Note: the PDK is modified. The flow below ran on ASAP7 with modified .lib files, in which the cells' delays, pin capacitances and power were randomly rescaled. The results are therefore not those of the original ASAP7. The other PDK files (.lef, .gds, wire RC) are unchanged.

===== src/rtl/bandit_pkg.sv =====
// Shared types and helpers for the epsilon-greedy bandit agent.
// value_update is also used by reference models outside the RTL.
package bandit_pkg;

    typedef enum logic [2:0] {
        INIT,
        SELECT,
        ACTION,
        REWARD,
        UPDATE
    } state_t;

    // Galois form of x^16 + x^14 + x^13 + x^11 + 1, shifting right
    localparam logic [15:0] LFSR_TAPS = 16'hB400;

    // Move q toward r by (r - q) / 2^shift, rounded toward minus infinity.
    // The result always lies between q and r, so it fits the table width.
    function automatic int value_update(input int q, input int r, input int unsigned shift);
        int diff;
        diff = r - q;
        return q + (diff >>> shift);
    endfunction

endpackage


===== src/rtl/lfsr16.sv =====
// 16-bit Galois LFSR that free-runs out of reset; drives exploration decisions.
module lfsr16
    import bandit_pkg::*;
#(
    parameter logic [15:0] SEED = 16'hACE1
) (
    input  logic        clock,
    input  logic        reset,
    output logic [15:0] state
);

    always_ff @(posedge clock) begin
        if (!reset) begin
            state <= SEED;
        end else if (state[0]) begin
            state <= (state >> 1) ^ LFSR_TAPS;
        end else begin
            state <= state >> 1;
        end
    end

endmodule


===== src/rtl/epsilon_bandit.sv =====
// Epsilon-greedy bandit agent: offers one action per round, learns from the
// returned reward with a shift-based learning rate.
module epsilon_bandit
    import bandit_pkg::*;
#(
    parameter int unsigned ACTIONS      = 256,
    parameter int unsigned ACTION_WIDTH = $clog2(ACTIONS),
    parameter int unsigned VALUE_WIDTH  = 8,
    parameter int unsigned REWARD_WIDTH = 8,
    parameter int          INIT_VALUE   = 5,
    parameter int unsigned RATE_SHIFT   = 2,
    parameter int unsigned EPSILON      = 26,
    parameter logic [15:0] SEED         = 16'hACE1
) (
    input  logic                    clock,
    input  logic                    reset,
    output logic                    action_valid,
    output logic [ACTION_WIDTH-1:0] action_data,
    input  logic                    action_ready,
    input  logic                    reward_valid,
    input  logic [REWARD_WIDTH-1:0] reward_data,
    output logic                    reward_ready,
    output logic                    explored
);

    localparam logic [ACTION_WIDTH-1:0] LAST_INDEX = ACTION_WIDTH'(ACTIONS - 1);

    state_t                         state;
    logic [ACTION_WIDTH-1:0]        index;
    logic [ACTION_WIDTH-1:0]        best_idx;
    logic [ACTION_WIDTH-1:0]        rand_idx;
    logic [ACTION_WIDTH-1:0]        chosen;
    logic signed [VALUE_WIDTH-1:0]  best_val;
    logic signed [VALUE_WIDTH-1:0]  scan_val;
    logic signed [VALUE_WIDTH-1:0]  updated;
    logic signed [REWARD_WIDTH-1:0] reward_latched;
    logic                           explore;
    logic                           last_index;
    logic                           scan_better;
    logic [15:0]                    lfsr_state;

    logic signed [VALUE_WIDTH-1:0]  action_value_table [ACTIONS];

    lfsr16 #(.SEED(SEED)) u_lfsr (
        .clock (clock),
        .reset (reset),
        .state (lfsr_state)
    );

    always_comb begin
        scan_val    = action_value_table[index];
        last_index  = (index == LAST_INDEX);
        // strictly-greater replacement keeps ties on the lowest index
        scan_better = (index == '0) || (scan_val > best_val);
        updated     = VALUE_WIDTH'(value_update(int'(action_value_table[chosen]),
                                                int'(reward_latched), RATE_SHIFT));
    end

    always_ff @(posedge clock) begin
        if (!reset) begin
            state          <= INIT;
            index          <= '0;
            best_idx       <= '0;
            best_val       <= '0;
            rand_idx       <= '0;
            explore        <= 1'b0;
            chosen         <= '0;
            reward_latched <= '0;
            action_valid   <= 1'b0;
            action_data    <= '0;
            explored       <= 1'b0;
            reward_ready   <= 1'b0;
        end else begin
            case (state)
                INIT: begin
                    index <= last_index ? '0 : index + 1'b1;
                    if (last_index) begin
                        state    <= SELECT;
                        explore  <= {1'b0, lfsr_state[15:8]} < 9'(EPSILON);
                        rand_idx <= lfsr_state[ACTION_WIDTH-1:0];
                    end
                end
                SELECT: begin
                    if (scan_better) begin
                        best_val <= scan_val;
                        best_idx <= index;
                    end
                    index <= last_index ? '0 : index + 1'b1;
                    // the scan always runs to the end so latency is fixed
                    if (last_index) begin
                        action_data  <= explore ? rand_idx : (scan_better ? index : best_idx);
                        explored     <= explore;
                        action_valid <= 1'b1;
                        state        <= ACTION;
                    end
                end
                ACTION: begin
                    if (action_ready) begin
                        action_valid <= 1'b0;
                        reward_ready <= 1'b1;
                        chosen       <= action_data;
                        state        <= REWARD;
                    end
                end
                REWARD: begin
                    if (reward_valid) begin
                        reward_ready   <= 1'b0;
                        reward_latched <= reward_data;
                        state          <= UPDATE;
                    end
                end
                UPDATE: begin
                    state    <= SELECT;
                    index    <= '0;
                    explore  <= {1'b0, lfsr_state[15:8]} < 9'(EPSILON);
                    rand_idx <= lfsr_state[ACTION_WIDTH-1:0];
                end
                default: state <= INIT;
            endcase
        end
    end

    // No reset on the table itself: INIT rewrites every entry after reset.
    always_ff @(posedge clock) begin
        if (reset) begin
            if (state == INIT) begin
                action_value_table[index] <= VALUE_WIDTH'(INIT_VALUE);
            end else if (state == UPDATE) begin
                action_value_table[chosen] <= updated;
            end
        end
    end

endmodule


===== config.mk =====
export PLATFORM = asap7
export DESIGN_NAME = epsilon_bandit
export DESIGN_NICKNAME = d
export VERILOG_FILES = /design/src/rtl/bandit_pkg.sv /design/src/rtl/lfsr16.sv /design/src/rtl/epsilon_bandit.sv
export SDC_FILE = /design/constraint.sdc
export NUM_CORES = 2
export LEC_CHECK = 0
export BC_NLDM_LIB_FILES = /design/modified/asap7sc7p5t_AO_RVT_FF_nldm_211120.lib /design/modified/asap7sc7p5t_INVBUF_RVT_FF_nldm_220122.lib /design/modified/asap7sc7p5t_OA_RVT_FF_nldm_211120.lib /design/modified/asap7sc7p5t_SIMPLE_RVT_FF_nldm_211120.lib /design/modified/asap7sc7p5t_SEQ_RVT_FF_nldm_220123.lib
export CAP_MARGIN = 20
export CORE_ASPECT_RATIO = 0.5
export CORE_UTILIZATION = 50
export CORNER = BC
export DETAILED_ROUTE_END_ITERATION = 7
export DONT_BUFFER_PORTS = 1
export PLACE_DENSITY = 0.78
export RECOVER_POWER = 25
export SLEW_MARGIN = 0
export SYNTH_ARGS = -nofsm -noshare
export SYNTH_HDL_FRONTEND = slang
export SYNTH_SLANG_ARGS = --single-unit

===== constraint.sdc =====
# times in ps, capacitances in fF
create_clock -name clock -period 470 [get_ports clock]
set_input_delay 117.5 -clock clock [delete_from_list [all_inputs] [get_ports clock]]
set_output_delay 117.5 -clock clock [all_outputs]
set_load 0.5 [all_outputs]

===== asap7_excerpts/config.mk =====
# Some lines of asap7/config.mk
# The design's config.mk overrides what is set with ?=.
export DONT_USE_CELLS          = *x1p*_ASAP7* *xp*_ASAP7*
export DONT_USE_CELLS          += SDF* ICG*
export PLACE_DENSITY ?= 0.60
export MIN_ROUTING_LAYER       ?= M2
export MIN_CLK_ROUTING_LAYER   ?= M4
export MAX_ROUTING_LAYER       ?= M7

===== asap7_excerpts/tech.lef =====
# Some lines of asap7/lef/asap7_tech_1x_201209.lef
LAYER M1
  TYPE ROUTING ;
  DIRECTION VERTICAL ;
  PITCH 0.036 ;
  WIDTH 0.018 ;
END M1
LAYER M2
  TYPE ROUTING ;
  DIRECTION HORIZONTAL ;
  WIDTH 0.018 ;
  PITCH 0.045 0.036 ;
END M2
LAYER M3
  TYPE ROUTING ;
  DIRECTION VERTICAL ;
  PITCH 0.036 ;
  WIDTH 0.018 ;
END M3
LAYER M4
  TYPE ROUTING ;
  DIRECTION HORIZONTAL ;
  PITCH 0.048 ;
  WIDTH 0.024 ;
END M4
LAYER M5
  TYPE ROUTING ;
  DIRECTION VERTICAL ;
  PITCH 0.048 ;
  WIDTH 0.024 ;
END M5
LAYER M6
  TYPE ROUTING ;
  DIRECTION HORIZONTAL ;
  PITCH 0.064 ;
  WIDTH 0.032 ;
END M6
LAYER M7
  TYPE ROUTING ;
  DIRECTION VERTICAL ;
  PITCH 0.064 ;
  WIDTH 0.032 ;
  TYPE ROUTING ;
  DIRECTION VERTICAL ;
END M7
# Some lines of asap7/lef/asap7sc7p5t_28_R_1x_220121a.lef
SITE asap7sc7p5t
  CLASS CORE ;
  SIZE 0.054 BY 0.270 ;
END asap7sc7p5t

===== asap7_excerpts/setRC.tcl =====
# Some lines of asap7/setRC.tcl
# kohm/um and fF/um, for estimates until the routed wires are extracted.
set_layer_rc -layer M2 -resistance 4.62311E-02 -capacitance 1.84542E-01
set_layer_rc -layer M3 -resistance 3.63251E-02 -capacitance 1.53955E-01
set_layer_rc -layer M4 -resistance 2.03083E-02 -capacitance 1.89434E-01
set_layer_rc -layer M5 -resistance 1.93005E-02 -capacitance 1.71593E-01
set_layer_rc -layer M6 -resistance 1.18619E-02 -capacitance 1.76146E-01
set_layer_rc -layer M7 -resistance 1.25311E-02 -capacitance 1.47030E-01
set_wire_rc -signal -resistance 3.23151E-02 -capacitance 1.73323E-01
set_wire_rc -clock -resistance 5.13971E-02 -capacitance 1.44549E-01

===== asap7_excerpts/modified/cells.lib =====
/* modified .lib (not the original values) */
/* An excerpt, not the whole library; the values are the modified ones that the flow read. It holds,
   for a selection of cell families, the type with the most instances after synthesis. It also
   covers part of the worst setup path after synthesis. Some of that path's arcs have their delay
   table, with only the index points near the path's slews and loads. Where several tables fit an
   arc's edges, the slowest sets its delay; tables that set no delay on this path are left out. The
   other tables are samples, cut to their first index points. All files have the units and
   conditions of the first. Everything else is left out. */
/* /design/modified/asap7sc7p5t_AO_RVT_FF_nldm_211120.lib (modified) */
library (asap7sc7p5t_AO_RVT_FF_nldm_211120) {
  delay_model : table_lookup;
  capacitive_load_unit (1,ff);
  leakage_power_unit : "1pW";
  time_unit : "1ps";
  voltage_unit : "1V";
  nom_voltage : 0.77;
  lu_table_template (delay_template_7x7_x1) {
    variable_1 : input_net_transition;
    variable_2 : total_output_net_capacitance;
  }
  cell (AO21x1_ASAP7_75t_R) {
    area : 0.08748;
    leakage_power () {
      value : 47.5688;
    }
    pin (Y) {
      direction : output;
      function : "(A1 * A2) + (B)";
    }
    pin (A1) {
      direction : input;
      capacitance : 0.551807;
    }
    pin (A2) {
      direction : input;
      capacitance : 0.564414;
    }
    pin (B) {
      direction : input;
      capacitance : 0.564672;
    }
  }
  cell (AO22x1_ASAP7_75t_R) {
    area : 0.13122;
    pin (Y) {
      direction : output;
      function : "(A1 * A2) + (B1 * B2)";
      timing () {
        related_pin : "B2";
        timing_sense : positive_unate;
        timing_type : combinational;
        when : "(!A1 * A2 * B1)";
        cell_fall (delay_template_7x7_x1) {
          index_1 ("5, 10");
          index_2 ("0.72, 1.44");
          values ( \
            "12.3805, 14.0838", \
            "13.3356, 15.0295" \
          );
        }
      }
    }
    pin (A1) {
      direction : input;
      capacitance : 0.369458;
    }
    pin (A2) {
      direction : input;
      capacitance : 0.401473;
    }
    pin (B1) {
      direction : input;
      capacitance : 0.391143;
    }
    pin (B2) {
      direction : input;
      capacitance : 0.414855;
    }
  }
}
/* /design/modified/asap7sc7p5t_INVBUF_RVT_FF_nldm_220122.lib (modified) */
library (asap7sc7p5t_INVBUF_RVT_FF_nldm_211120) {
  lu_table_template (delay_template_7x7_x1) {
    variable_1 : input_net_transition;
    variable_2 : total_output_net_capacitance;
  }
  cell (BUFx2_ASAP7_75t_R) {
    area : 0.0729;
    leakage_power () {
      value : 41.7497;
    }
    pin (Y) {
      direction : output;
      function : "A";
    }
    pin (A) {
      direction : input;
      capacitance : 0.519338;
    }
  }
  cell (BUFx3_ASAP7_75t_R) {
    area : 0.08748;
    pin (Y) {
      direction : output;
      function : "A";
      timing () {
        related_pin : "A";
        timing_sense : positive_unate;
        timing_type : combinational;
        cell_rise (delay_template_7x7_x1) {
          index_1 ("5, 10, 20");
          index_2 ("5.76, 11.52");
          values ( \
            "11.9647, 15.8976", \
            "13.0717, 16.9989", \
            "15.0919, 18.9873" \
          );
        }
      }
    }
    pin (A) {
      direction : input;
      capacitance : 0.624162;
    }
  }
  cell (INVx1_ASAP7_75t_R) {
    area : 0.04374;
    leakage_power () {
      value : 13.0465;
    }
    pin (Y) {
      direction : output;
      function : "!A";
      timing () {
        related_pin : "A";
        timing_sense : negative_unate;
        timing_type : combinational;
        cell_rise (delay_template_7x7_x1) {
          index_1 ("5, 10");
          index_2 ("0.72, 1.44, 2.88");
          values ( \
            "5.5599, 7.67398, 11.8137", \
            "7.14212, 9.4742, 13.5953" \
          );
        }
      }
    }
    pin (A) {
      direction : input;
      capacitance : 0.752088;
    }
  }
}
/* /design/modified/asap7sc7p5t_OA_RVT_FF_nldm_211120.lib (modified) */
library (asap7sc7p5t_OA_RVT_FF_nldm_211120) {
  lu_table_template (delay_template_7x7_x1) {
    variable_1 : input_net_transition;
    variable_2 : total_output_net_capacitance;
  }
  power_lut_template (power_template_7x7_x1) {
    variable_1 : input_transition_time;
    variable_2 : total_output_net_capacitance;
  }
  cell (OA211x2_ASAP7_75t_R) {
    area : 0.11664;
    leakage_power () {
      value : 72.5142;
    }
    pin (Y) {
      direction : output;
      function : "(A1 * B * C) + (A2 * B * C)";
      timing () {
        related_pin : "B";
        timing_sense : positive_unate;
        timing_type : combinational;
        when : "(A1 * A2 * C)";
        cell_fall (delay_template_7x7_x1) {
          index_1 ("5, 10");
          index_2 ("1.44, 2.88");
          values ( \
            "19.4339, 21.6218", \
            "20.6374, 22.8229" \
          );
        }
      }
      internal_power () {
        related_pin : "C";
        when : "(!A1 * A2 * B)";
        rise_power (power_template_7x7_x1) {
          index_1 ("5, 10");
          index_2 ("1.44, 2.88");
          values ( \
            "0.278152, 0.285423", \
            "0.275572, 0.282598" \
          );
        }
      }
    }
    pin (A1) {
      direction : input;
      capacitance : 0.400463;
    }
    pin (A2) {
      direction : input;
      capacitance : 0.42211;
    }
    pin (B) {
      direction : input;
      capacitance : 0.323393;
    }
    pin (C) {
      direction : input;
      capacitance : 0.330973;
    }
  }
}
/* /design/modified/asap7sc7p5t_SIMPLE_RVT_FF_nldm_211120.lib (modified) */
library (asap7sc7p5t_SIMPLE_RVT_FF_nldm_250407) {
  lu_table_template (delay_template_7x7) {
    variable_1 : input_net_transition;
    variable_2 : total_output_net_capacitance;
  }
  power_lut_template (power_template_7x7) {
    variable_1 : input_transition_time;
    variable_2 : total_output_net_capacitance;
  }
  cell (AND2x2_ASAP7_75t_R) {
    area : 0.08748;
    cell_leakage_power : 43.867;
    leakage_power () {
      value : 43.867;
    }
    pin (Y) {
      direction : output;
      function : "(A * B)";
      timing () {
        related_pin : "A";
        timing_sense : positive_unate;
        timing_type : combinational;
        cell_rise (delay_template_7x7) {
          index_1 ("5, 10, 20");
          index_2 ("1.44, 2.88, 5.76");
          values ( \
            "15.686, 18.3719, 23.0051", \
            "16.733, 19.4163, 24.0434", \
            "18.6015, 21.2991, 25.9399" \
          );
        }
      }
    }
    pin (A) {
      direction : input;
      capacitance : 0.537251;
    }
    pin (B) {
      direction : input;
      capacitance : 0.54816;
    }
  }
  cell (FAx1_ASAP7_75t_R) {
    area : 0.20412;
    pin (CON) {
      direction : output;
      function : "(!A * !B) + (!A * !CI) + (!B * !CI)";
      timing () {
        related_pin : "B";
        timing_sense : negative_unate;
        timing_type : combinational;
        when : "(A * !CI)";
        cell_fall (delay_template_7x7) {
          index_1 ("5, 10, 20");
          index_2 ("1.44, 2.88, 5.76, 11.52");
          values ( \
            "9.42853, 13.0751, 20.2514, 34.5116", \
            "10.3084, 13.9752, 21.1723, 35.4524", \
            "12.1207, 15.8203, 23.0489, 37.3504" \
          );
        }
      }
    }
    pin (SN) {
      direction : output;
      function : "(A * B * !CI) + (A * !B * CI) + (!A * B * CI) + (!A * !B * !CI)";
    }
    pin (A) {
      direction : input;
      capacitance : 1.94112;
    }
    pin (B) {
      direction : input;
      capacitance : 2.12988;
    }
    pin (CI) {
      direction : input;
      capacitance : 1.56873;
    }
  }
  cell (MAJx2_ASAP7_75t_R) {
    area : 0.13122;
    cell_leakage_power : 93.9919;
    leakage_power () {
      value : 93.9919;
    }
    pin (Y) {
      direction : output;
      function : "(A * B) + (A * C) + (B * C)";
    }
    pin (A) {
      direction : input;
      capacitance : 0.627085;
    }
    pin (B) {
      direction : input;
      capacitance : 1.18816;
    }
    pin (C) {
      direction : input;
      capacitance : 1.02321;
    }
  }
  cell (NAND2x1_ASAP7_75t_R) {
    area : 0.08748;
    cell_leakage_power : 55.4973;
    leakage_power () {
      value : 55.4973;
    }
    pin (Y) {
      direction : output;
      function : "(!A) + (!B)";
      timing () {
        related_pin : "B";
        timing_sense : negative_unate;
        timing_type : combinational;
        cell_fall (delay_template_7x7) {
          index_1 ("20, 40, 80");
          index_2 ("0.72, 1.44, 2.88");
          values ( \
            "5.79538, 7.66818, 10.6443", \
            "6.94066, 9.45398, 13.3907", \
            "8.07915, 11.3261, 16.6062" \
          );
        }
      }
      internal_power () {
        related_pin : "B";
        rise_power (power_template_7x7) {
          index_1 ("5, 10, 20");
          index_2 ("0.72, 1.44, 2.88");
          values ( \
            "0.222733, 0.243519, 0.262538", \
            "0.203146, 0.22118, 0.242156", \
            "0.196221, 0.20701, 0.221484" \
          );
        }
      }
    }
    pin (A) {
      direction : input;
      capacitance : 1.17609;
    }
    pin (B) {
      direction : input;
      capacitance : 1.1778;
    }
  }
  cell (NOR2x1_ASAP7_75t_R) {
    area : 0.08748;
    cell_leakage_power : 25.6888;
    leakage_power () {
      value : 25.6888;
    }
    pin (Y) {
      direction : output;
      function : "(!A * !B)";
      timing () {
        related_pin : "B";
        timing_sense : negative_unate;
        timing_type : combinational;
        cell_rise (delay_template_7x7) {
          index_1 ("5, 10");
          index_2 ("1.44, 2.88, 5.76, 11.52");
          values ( \
            "5.3167, 7.85247, 12.8296, 22.7032", \
            "6.31817, 8.87462, 13.8704, 23.762" \
          );
        }
      }
    }
    pin (A) {
      direction : input;
      capacitance : 0.838869;
    }
    pin (B) {
      direction : input;
      capacitance : 0.850226;
    }
  }
  cell (OR3x1_ASAP7_75t_R) {
    area : 0.08748;
    cell_leakage_power : 48.7805;
    leakage_power () {
      value : 48.7805;
    }
    pin (Y) {
      direction : output;
      function : "(A) + (B) + (C)";
      timing () {
        related_pin : "B";
        timing_sense : positive_unate;
        timing_type : combinational;
        cell_fall (delay_template_7x7) {
          index_1 ("5, 10");
          index_2 ("0.72, 1.44");
          values ( \
            "12.8753, 14.5935", \
            "13.5841, 15.2978" \
          );
        }
      }
    }
    pin (A) {
      direction : input;
      capacitance : 0.634084;
    }
    pin (B) {
      direction : input;
      capacitance : 0.594791;
    }
    pin (C) {
      direction : input;
      capacitance : 0.62688;
    }
  }
  cell (XNOR2x2_ASAP7_75t_R) {
    area : 0.16038;
    cell_leakage_power : 95.7063;
    leakage_power () {
      value : 95.7063;
    }
    pin (Y) {
      direction : output;
      function : "(A * B) + (!A * !B)";
      timing () {
        related_pin : "A";
        timing_sense : negative_unate;
        timing_type : combinational;
        when : "!B";
        cell_fall (delay_template_7x7) {
          index_1 ("20, 40");
          index_2 ("1.44, 2.88");
          values ( \
            "18.3517, 20.0192", \
            "20.4585, 22.1263" \
          );
        }
      }
    }
    pin (A) {
      direction : input;
      capacitance : 0.898259;
    }
    pin (B) {
      direction : input;
      capacitance : 0.841902;
    }
  }
}
/* /design/modified/asap7sc7p5t_SEQ_RVT_FF_nldm_220123.lib (modified) */
library (asap7sc7p5t_SEQ_RVT_FF_nldm_220123) {
  lu_table_template (delay_template_7x7) {
    variable_1 : input_net_transition;
    variable_2 : total_output_net_capacitance;
  }
  power_lut_template (passive_power_template_7x1) {
    variable_1 : input_transition_time;
  }
  cell (DFFHQNx1_ASAP7_75t_R) {
    area : 0.2916;
    leakage_power () {
      value : 67.8141;
    }
    pin (QN) {
      direction : output;
      function : "IQN";
      timing () {
        related_pin : "CLK";
        timing_sense : non_unate;
        timing_type : rising_edge;
        cell_rise (delay_template_7x7) {
          index_1 ("5, 10");
          index_2 ("0.72, 1.44, 2.88, 5.76");
          values ( \
            "23.2909, 25.5895, 29.3477, 35.6382", \
            "24.3762, 26.6473, 30.4098, 36.7144" \
          );
        }
      }
    }
    pin (CLK) {
      direction : input;
      capacitance : 0.391508;
      internal_power () {
        when : "(!D * !QN)";
        fall_power (passive_power_template_7x1) {
          index_1 ("5, 10");
          values ( \
            "0.576651, 0.571996" \
          );
        }
      }
    }
    pin (D) {
      direction : input;
      capacitance : 0.466012;
    }
    ff (IQN,IQNN) {
      clocked_on : "CLK";
      next_state : "!D";
    }
  }
}

Results with the modified .lib:
Word-level counts from Yosys, hierarchy flattened
Memories as Yosys holds them, arrays and structs flattened. A register that Yosys moved wholly into a read port is not among the register bits.
Cells that the tools add are included.

word-level totals
  input bits = 12
  flip-flop bits (word level) = 79
  RAM bits = 2048
  memories = 1

memories
  memory              depth  bits a word  read ports  clocked after Yosys merged registers in  wr ports  line                  source
  action_value_table  256    8            2           2                                        1         epsilon_bandit.sv:42  logic signed [VALUE_WIDTH-1:0] action_value_table [ACTIONS];

operators by class
  $lt $le $gt $ge = 2
  multiplexer cells = 34
  bitwise logic cells = 1
  eq/ne operators = 9
  add/subtract/negate cells = 3
  reductions and logical operators = 17

operator list
  operator             number
  $mux 8               10
  $pmux 8 s2           2
  $mux 16              1
  $pmux 3 s5           1
  $mux 1               13
  $mux 3               4
  $reduce_and 2->1     5
  $sub 8x8->9          1
  $add 8x1->8 const B  1
  $add 8x7->8          1
  $eq 8x8->1 const B   1
  $gt 8x8->1           1
  $logic_not 8->1      1
  $lt 8x5->1 const B   1
  $ne 2x2->1 const B   4
  $reduce_bool 2->1    4
  $reduce_or 8->1      1
  $eq 3x2->1 const B   2
  $pmux 1 s2           3
  $reduce_and 3->1     2
  $not 3->4            1
  $reduce_and 4->1     1
  $eq 3x1->1 const B   1
  $eq 3x3->1 const B   1
  3 further kinds      3

Depth between registers and ports, before layout
  word-level depth = 7
  mapped depth = 28
  depth with buffers taken out = 20

Cells and area by module
Synthesis repeated with hierarchy kept, for this count alone.

unflattened totals
  cell total of the unflattened synthesis = 16787
  area, all modules = 2035.324 um^2

modules (own cells, without submodules)
  module          area an instance (um^2)  times used  seq. area each (um^2)  cells each
  epsilon_bandit  2027.582                 1           620.233                16735
  lfsr16          7.742                    1           4.666                  52

Least setup slack after synthesis
No wires, ideal clock.

  path kind = reg2reg
  start = register (tool-made name)
  end = memory action_value_table[24][7]
  arrival time = 424.9 ps
  stages on the path, launching flop included = 26
  period minus slack after synthesis = 429.0 ps
  library setup time = 4.1 ps
  setup slack = 41.0 ps
  cell sequence = DFFHQNx1 BUFx3 BUFx2 BUFx2 BUFx2 BUFx2 BUFx2 BUFx2 BUFx2 NAND2x1 OA211x2 OR3x1 AND3x1 OA33x2 AND2x2 OA211x2 NOR2x1 FAx1 XNOR2x2 OR3x1 AO21x1 OA22x2 AO31x2 BUFx2 BUFx2 AO22x1

RTL lines
  item       line
  to (decl)  epsilon_bandit.sv:42

Cells and area after synthesis, for the excerpt's cell types
instances and area
  cell type         number  total area (um^2)
  OA211x2           2408    280.869
  NAND2x1           2184    191.056
  DFFHQNx1          2143    624.899
  INVx1             1689    73.877
  BUFx2             1629    118.754
  OR3x1             1194    104.451
  AO21x1            1062    92.904
  NOR2x1            1025    89.667
  AND2x2            840     73.483
  AO22x1            259     33.986
  BUFx3             40      3.499
  XNOR2x2           18      2.887
  MAJx2             10      1.312
  FAx1              2       0.408
  other types (29)  2491    302.725
  all cells         16994   1994.777

Slew, load and delay along the worst setup path after synthesis
No wires, ideal clock.

start of the path
  path kind = reg2reg
  clock arrival at the launching flip-flop = 0.0 ps

arc by arc
  cell type      arc        edges         slew at the input (ps)  load capacitance (fF)  cell delay (ps)
  DFFHQNx1       CLK -> QN  rise -> rise  0.0                     2.00                   26.0
  BUFx3          A -> Y     rise -> rise  14.3                    6.62                   14.5
  BUFx2          A -> Y     rise -> rise  12.2                    10.45                  20.5
  BUFx2          A -> Y     rise -> rise  25.0                    8.16                   20.5
  BUFx2          A -> Y     rise -> rise  20.2                    4.83                   16.4
  BUFx2          A -> Y     rise -> rise  13.0                    7.82                   18.0
  BUFx2          A -> Y     rise -> rise  19.3                    5.24                   16.7
  BUFx2          A -> Y     rise -> rise  13.8                    8.94                   19.3
  BUFx2          A -> Y     rise -> rise  21.7                    10.06                  21.9
  NAND2x1        B -> Y     rise -> fall  24.2                    0.32                   4.9
  OA211x2        B -> Y     fall -> fall  6.3                     0.59                   18.5
  OR3x1          B -> Y     fall -> fall  6.9                     0.60                   12.9
  (+3 left out)  n/a        n/a           n/a                     n/a                    n/a
  OA211x2        A2 -> Y    fall -> fall  5.2                     0.85                   16.1
  NOR2x1         B -> Y     fall -> rise  7.4                     3.95                   10.2
  FAx1           B -> CON   rise -> fall  17.5                    3.59                   17.1
  FAx1           CON -> SN  fall -> rise  26.5                    2.53                   13.9
  XNOR2x2        A -> Y     rise -> fall  34.3                    1.93                   20.4
  OR3x1          C -> Y     fall -> fall  6.6                     1.05                   14.2
  AO21x1         B -> Y     fall -> fall  6.8                     0.42                   10.4
  OA22x2         B1 -> Y    fall -> fall  4.3                     1.03                   13.7
  AO31x2         A2 -> Y    fall -> fall  5.8                     2.08                   11.0
  BUFx2          A -> Y     fall -> fall  6.0                     5.19                   14.1
  BUFx2          A -> Y     fall -> fall  11.8                    4.14                   14.4
  AO22x1         B2 -> Y    fall -> fall  10.0                    0.46                   12.7

end of the path
  arrival time = 424.9 ps
  data required time = 465.9 ps
  setup slack = 41.0 ps

Results with the modified .lib:
==> reports/qor.txt <==
Status: finished, violations left
Failing checks: slew limit, setup timing
WP data required: 535 ps
Max_slew headroom: -0.2997
Buffers on Ports: 0
DP Worst Slack: 1.219 ps
Post-layout util: 0.5167
GR peak layer: M2
Seq/Total Area, Yosys: 0.3133
Cells after synthesis: 16990
Num CTS Buffers: 103
Psw: 0.002903 W
Initial cell density of the core: 0.5016
Layout cell share with drive strength beyond 1: 0.3530
Hold_buf cts: 0
Dpl hpwl: 46970 um
Endpoints failing hold: 0
Critical path arrival: 586 ps
XOR/XNOR Fraction of Synth Area: 0.002010
Min Tclk post-route: 521.0 ps
# DRC: 0
YS warnings: 1
P_leak: 903.9 nW
Clk pwr share: 0.407
Inserted Diodes: 0
Final WL: 68060 um
CTS sink cnt: 2143
Cell Rows: 165
M4 global-route usage: 0.1191
Compound-Gate Fraction of Synth Area: 0.3103
Worst hold path class: reg2reg
Synth area leader: DFFHQNx1
Clk Latency, worst-skew pair: 80 ps
Vias in the first global route: 138500
Peak VDD IR: 4.644 mV
RD Place Congestion: 0.6891
Adder-cell share of the synthesized area: 0.0008625
Layout Area Growth over Synthesis: 3.011%
Die Footprint: 4262 um2
Final net count: 16410
Core area: 3977 um2
Kind of critical path: reg2reg
Clock buffer depth: 3
Number of distinct library cells after synthesis: 43
Combinational share of power: 0.112
Synth top area cells: DFFHQNx1 (31%), OA211x2 (14%), NAND2x1 (9.6%), BUFx2 (6.0%), OR3x1 (5.2%)
Ports: 23
Largest family of logic cells by synthesized area: compound AO/OA/AOI/OAI gates
DRT iter0 DRCs: 5268
Final setup fails: 1379
First-pass GRT wire length: 92220 um
Mapped Area: 1995 um2
Final worst-path cycle share: 1.108
DIE HEIGHT: 46.66 um
GRT Total Usage: 0.1802
Hold Path Origin: u_lfsr.state[8]$_SDFF_PN0_
Worst-path maximum fanout: 41
Max Cap Viol: 0
Worst Setup Start Kind: flop
Grt M3 use: 0.3355
H-tree Lvls: 3
Final Power: 0.01165 W
P_int: 0.008748 W
Maximum clock rate: 1919 MHz
Slew Viols, Final: 48
Clock slew at reported path FFs: 12 ps
Synthesized area per cell: 0.1174 um2
#FFs+latches synth: 2143
CP endpoint kind: flop
Detailed-route via count: 168700
Die Wd: 91.33 um
Sequential cell fraction of total power: 0.482
First-pass detailed-route iteration total: 6
Routed Antenna Nets: 0
Switching Fraction: 0.2491
Final setup margin: -50.98 ps
RSZ-0062 raised after global routing: yes
Wirelength per Cell: 3.992 um
Setup Skew: 14.00 ps
Drt via density: 9.895
Largest net degree at the start of global routing: 123
FILL cells: 18790
Worst-Margin Slew: 415.9 ps
CTS tree: built
Setup_tns: -36025 ps
CTS Root Cell: BUFx24
Post-Syn Nets: 17010
PwrDens: 5671 nW/um2
GR Overflow Total: 0
Simple-gate share of the synthesized area: 0.2727
Area share of the largest cell type after synthesis: 0.3133
M2 Use GR: 0.3767
[what timing repair did]
item,in CTS,in global routing
endpoints found under the setup margin,0,589
setup buffers,0,74
resized for setup,0,134
[placed cells by master, fill, tap and decap left out, types with 325 or more instances in the layout]
cell type | synthesis | layout
BUFx3 | 40 | 628
DFFHQNx1 | 2143 | 2134
NOR2x1 | 1025 | 1023
AO21x1 | 1062 | 1058
NAND2x1 | 2184 | 2184
OR3x1 | 1194 | 1193
AND2x2 | 840 | 832
INVx1 | 1689 | 1693
OR2x2 | 325 | 325
AND3x1 | 548 | 543
OA211x2 | 2408 | 2408
OA21x2 | 666 | 666
[sequential cells by signal (all words and copies together), names as in the netlist, named ones only]
| name | cells |
|---|---|
| action_value_table | 2048 |
| u_lfsr.state | 16 |
| action_data | 8 |
| best_idx | 8 |
| best_val | 8 |
| chosen | 8 |
| index | 8 |
| rand_idx | 8 |
| reward_latched | 8 |
| state | 3 |
| action_valid | 1 |
| explore | 1 |
| explored | 1 |
| reward_ready | 1 |
[metal layers]
metal	share of wire	wire length, um
M2	0.27	18510
M3	0.43	29520
M4	0.24	16080
M5	0.044	3016
M6	0.013	865
M7	0.0010	69
[final timing paths]
kind                                          end  slack [ps]  cells after the start
max          action_value_table[142][6]$_DFFE_PP_         -51                     21
min                    u_lfsr.state[7]$_SDFF_PN1_          20                      1
max reg2reg  action_value_table[142][6]$_DFFE_PP_         -51                     21
min reg2reg            u_lfsr.state[7]$_SDFF_PN1_          20                      1
[worst max-delay path, stage by stage, from the launching register on]
cell	delay (ps)
DFFHQNx3	42
BUFx6f	15
BUFx12f	10
OA211x2	52
OR3x1	14
AND3x1	17
OA33x2	28
AO21x1	17
AND4x1	20
BUFx3	11
MAJx2	12
OA21x2	14
MAJx2	14
MAJx2	14
FAx1	26
BUFx3	14
OR2x2	11
OAI21x1	24
BUFx3	20
BUFx6f	12
OA211x2	25
OR3x1	13
[cell type report]
cell class	count	area, um2	area share
Timing Repair Buffer	998	113.8	0.05539
Inverter	1690	74.34	0.03618
Clock buffer	148	51.54	0.02508
Tap cell	580	16.91	0.008231
Sequential cell	2143	625.1	0.3042
Multi-Input combinational cell	11460	1170	0.5694
Clock inverter	35	3.135	0.001526
[stage by stage]
step | instances | area, um2 | hold WS [ps]
after global placement | 16770 | 1983 | 22.56
after CTS | 16960 | 2038 | 11.40
after floorplan | 16990 | 1995 | 21.00
after global routing | 17050 | 2055 | 17.71
final | 17050 | 2055 | 19.77
after detailed placement | 16770 | 1983 | 22.31
[power by group through the flow]
stage | logic, W | clock network, W | registers (W)
floorplan | 0.00108 | 0 | 0.00576
finish | 0.00130 | 0.00474 | 0.00561
detailed placement | 0.00125 | 0 | 0.00578
global placement | 0.00124 | 0 | 0.00578
global route | 0.00132 | 0.00484 | 0.00561
CTS | 0.00126 | 0.00466 | 0.00563
[logic make-up after synthesis]
family | count (synthesis)
xor gates and xnor gates | 25
adders and majority gates | 12
and+or+nand+nor | 6198
DFF | 2143
buffers and inverters | 3394
AOI/OAI and AO/OA | 5222
[Yosys cell counts (all sizes together)]
cell	count
AOI22	9
OR3	1194
AO211	1
OA21	666
AND4	7
OA211	2408
OR2	325
AO32	9
DFFHQN	2143
BUF	1704
XNOR2	18
AOI221	7
OR4	59
AOI211	46
AND5	5
NAND2	2184
MAJ	10
FA	2
AO22	259
OA22	2
OAI21	26
AOI21	59
AO221	61
XOR2	7
AO222	4
OA33	31
AO21	1062
OA31	3
AND3	548
OR5	4
NOR2	1025
AO33	28
INV	1690
AO31	265
OAI22	275
AND2	840
NAND3	7
OA221	1
Power figures use the tool's default switching activity.
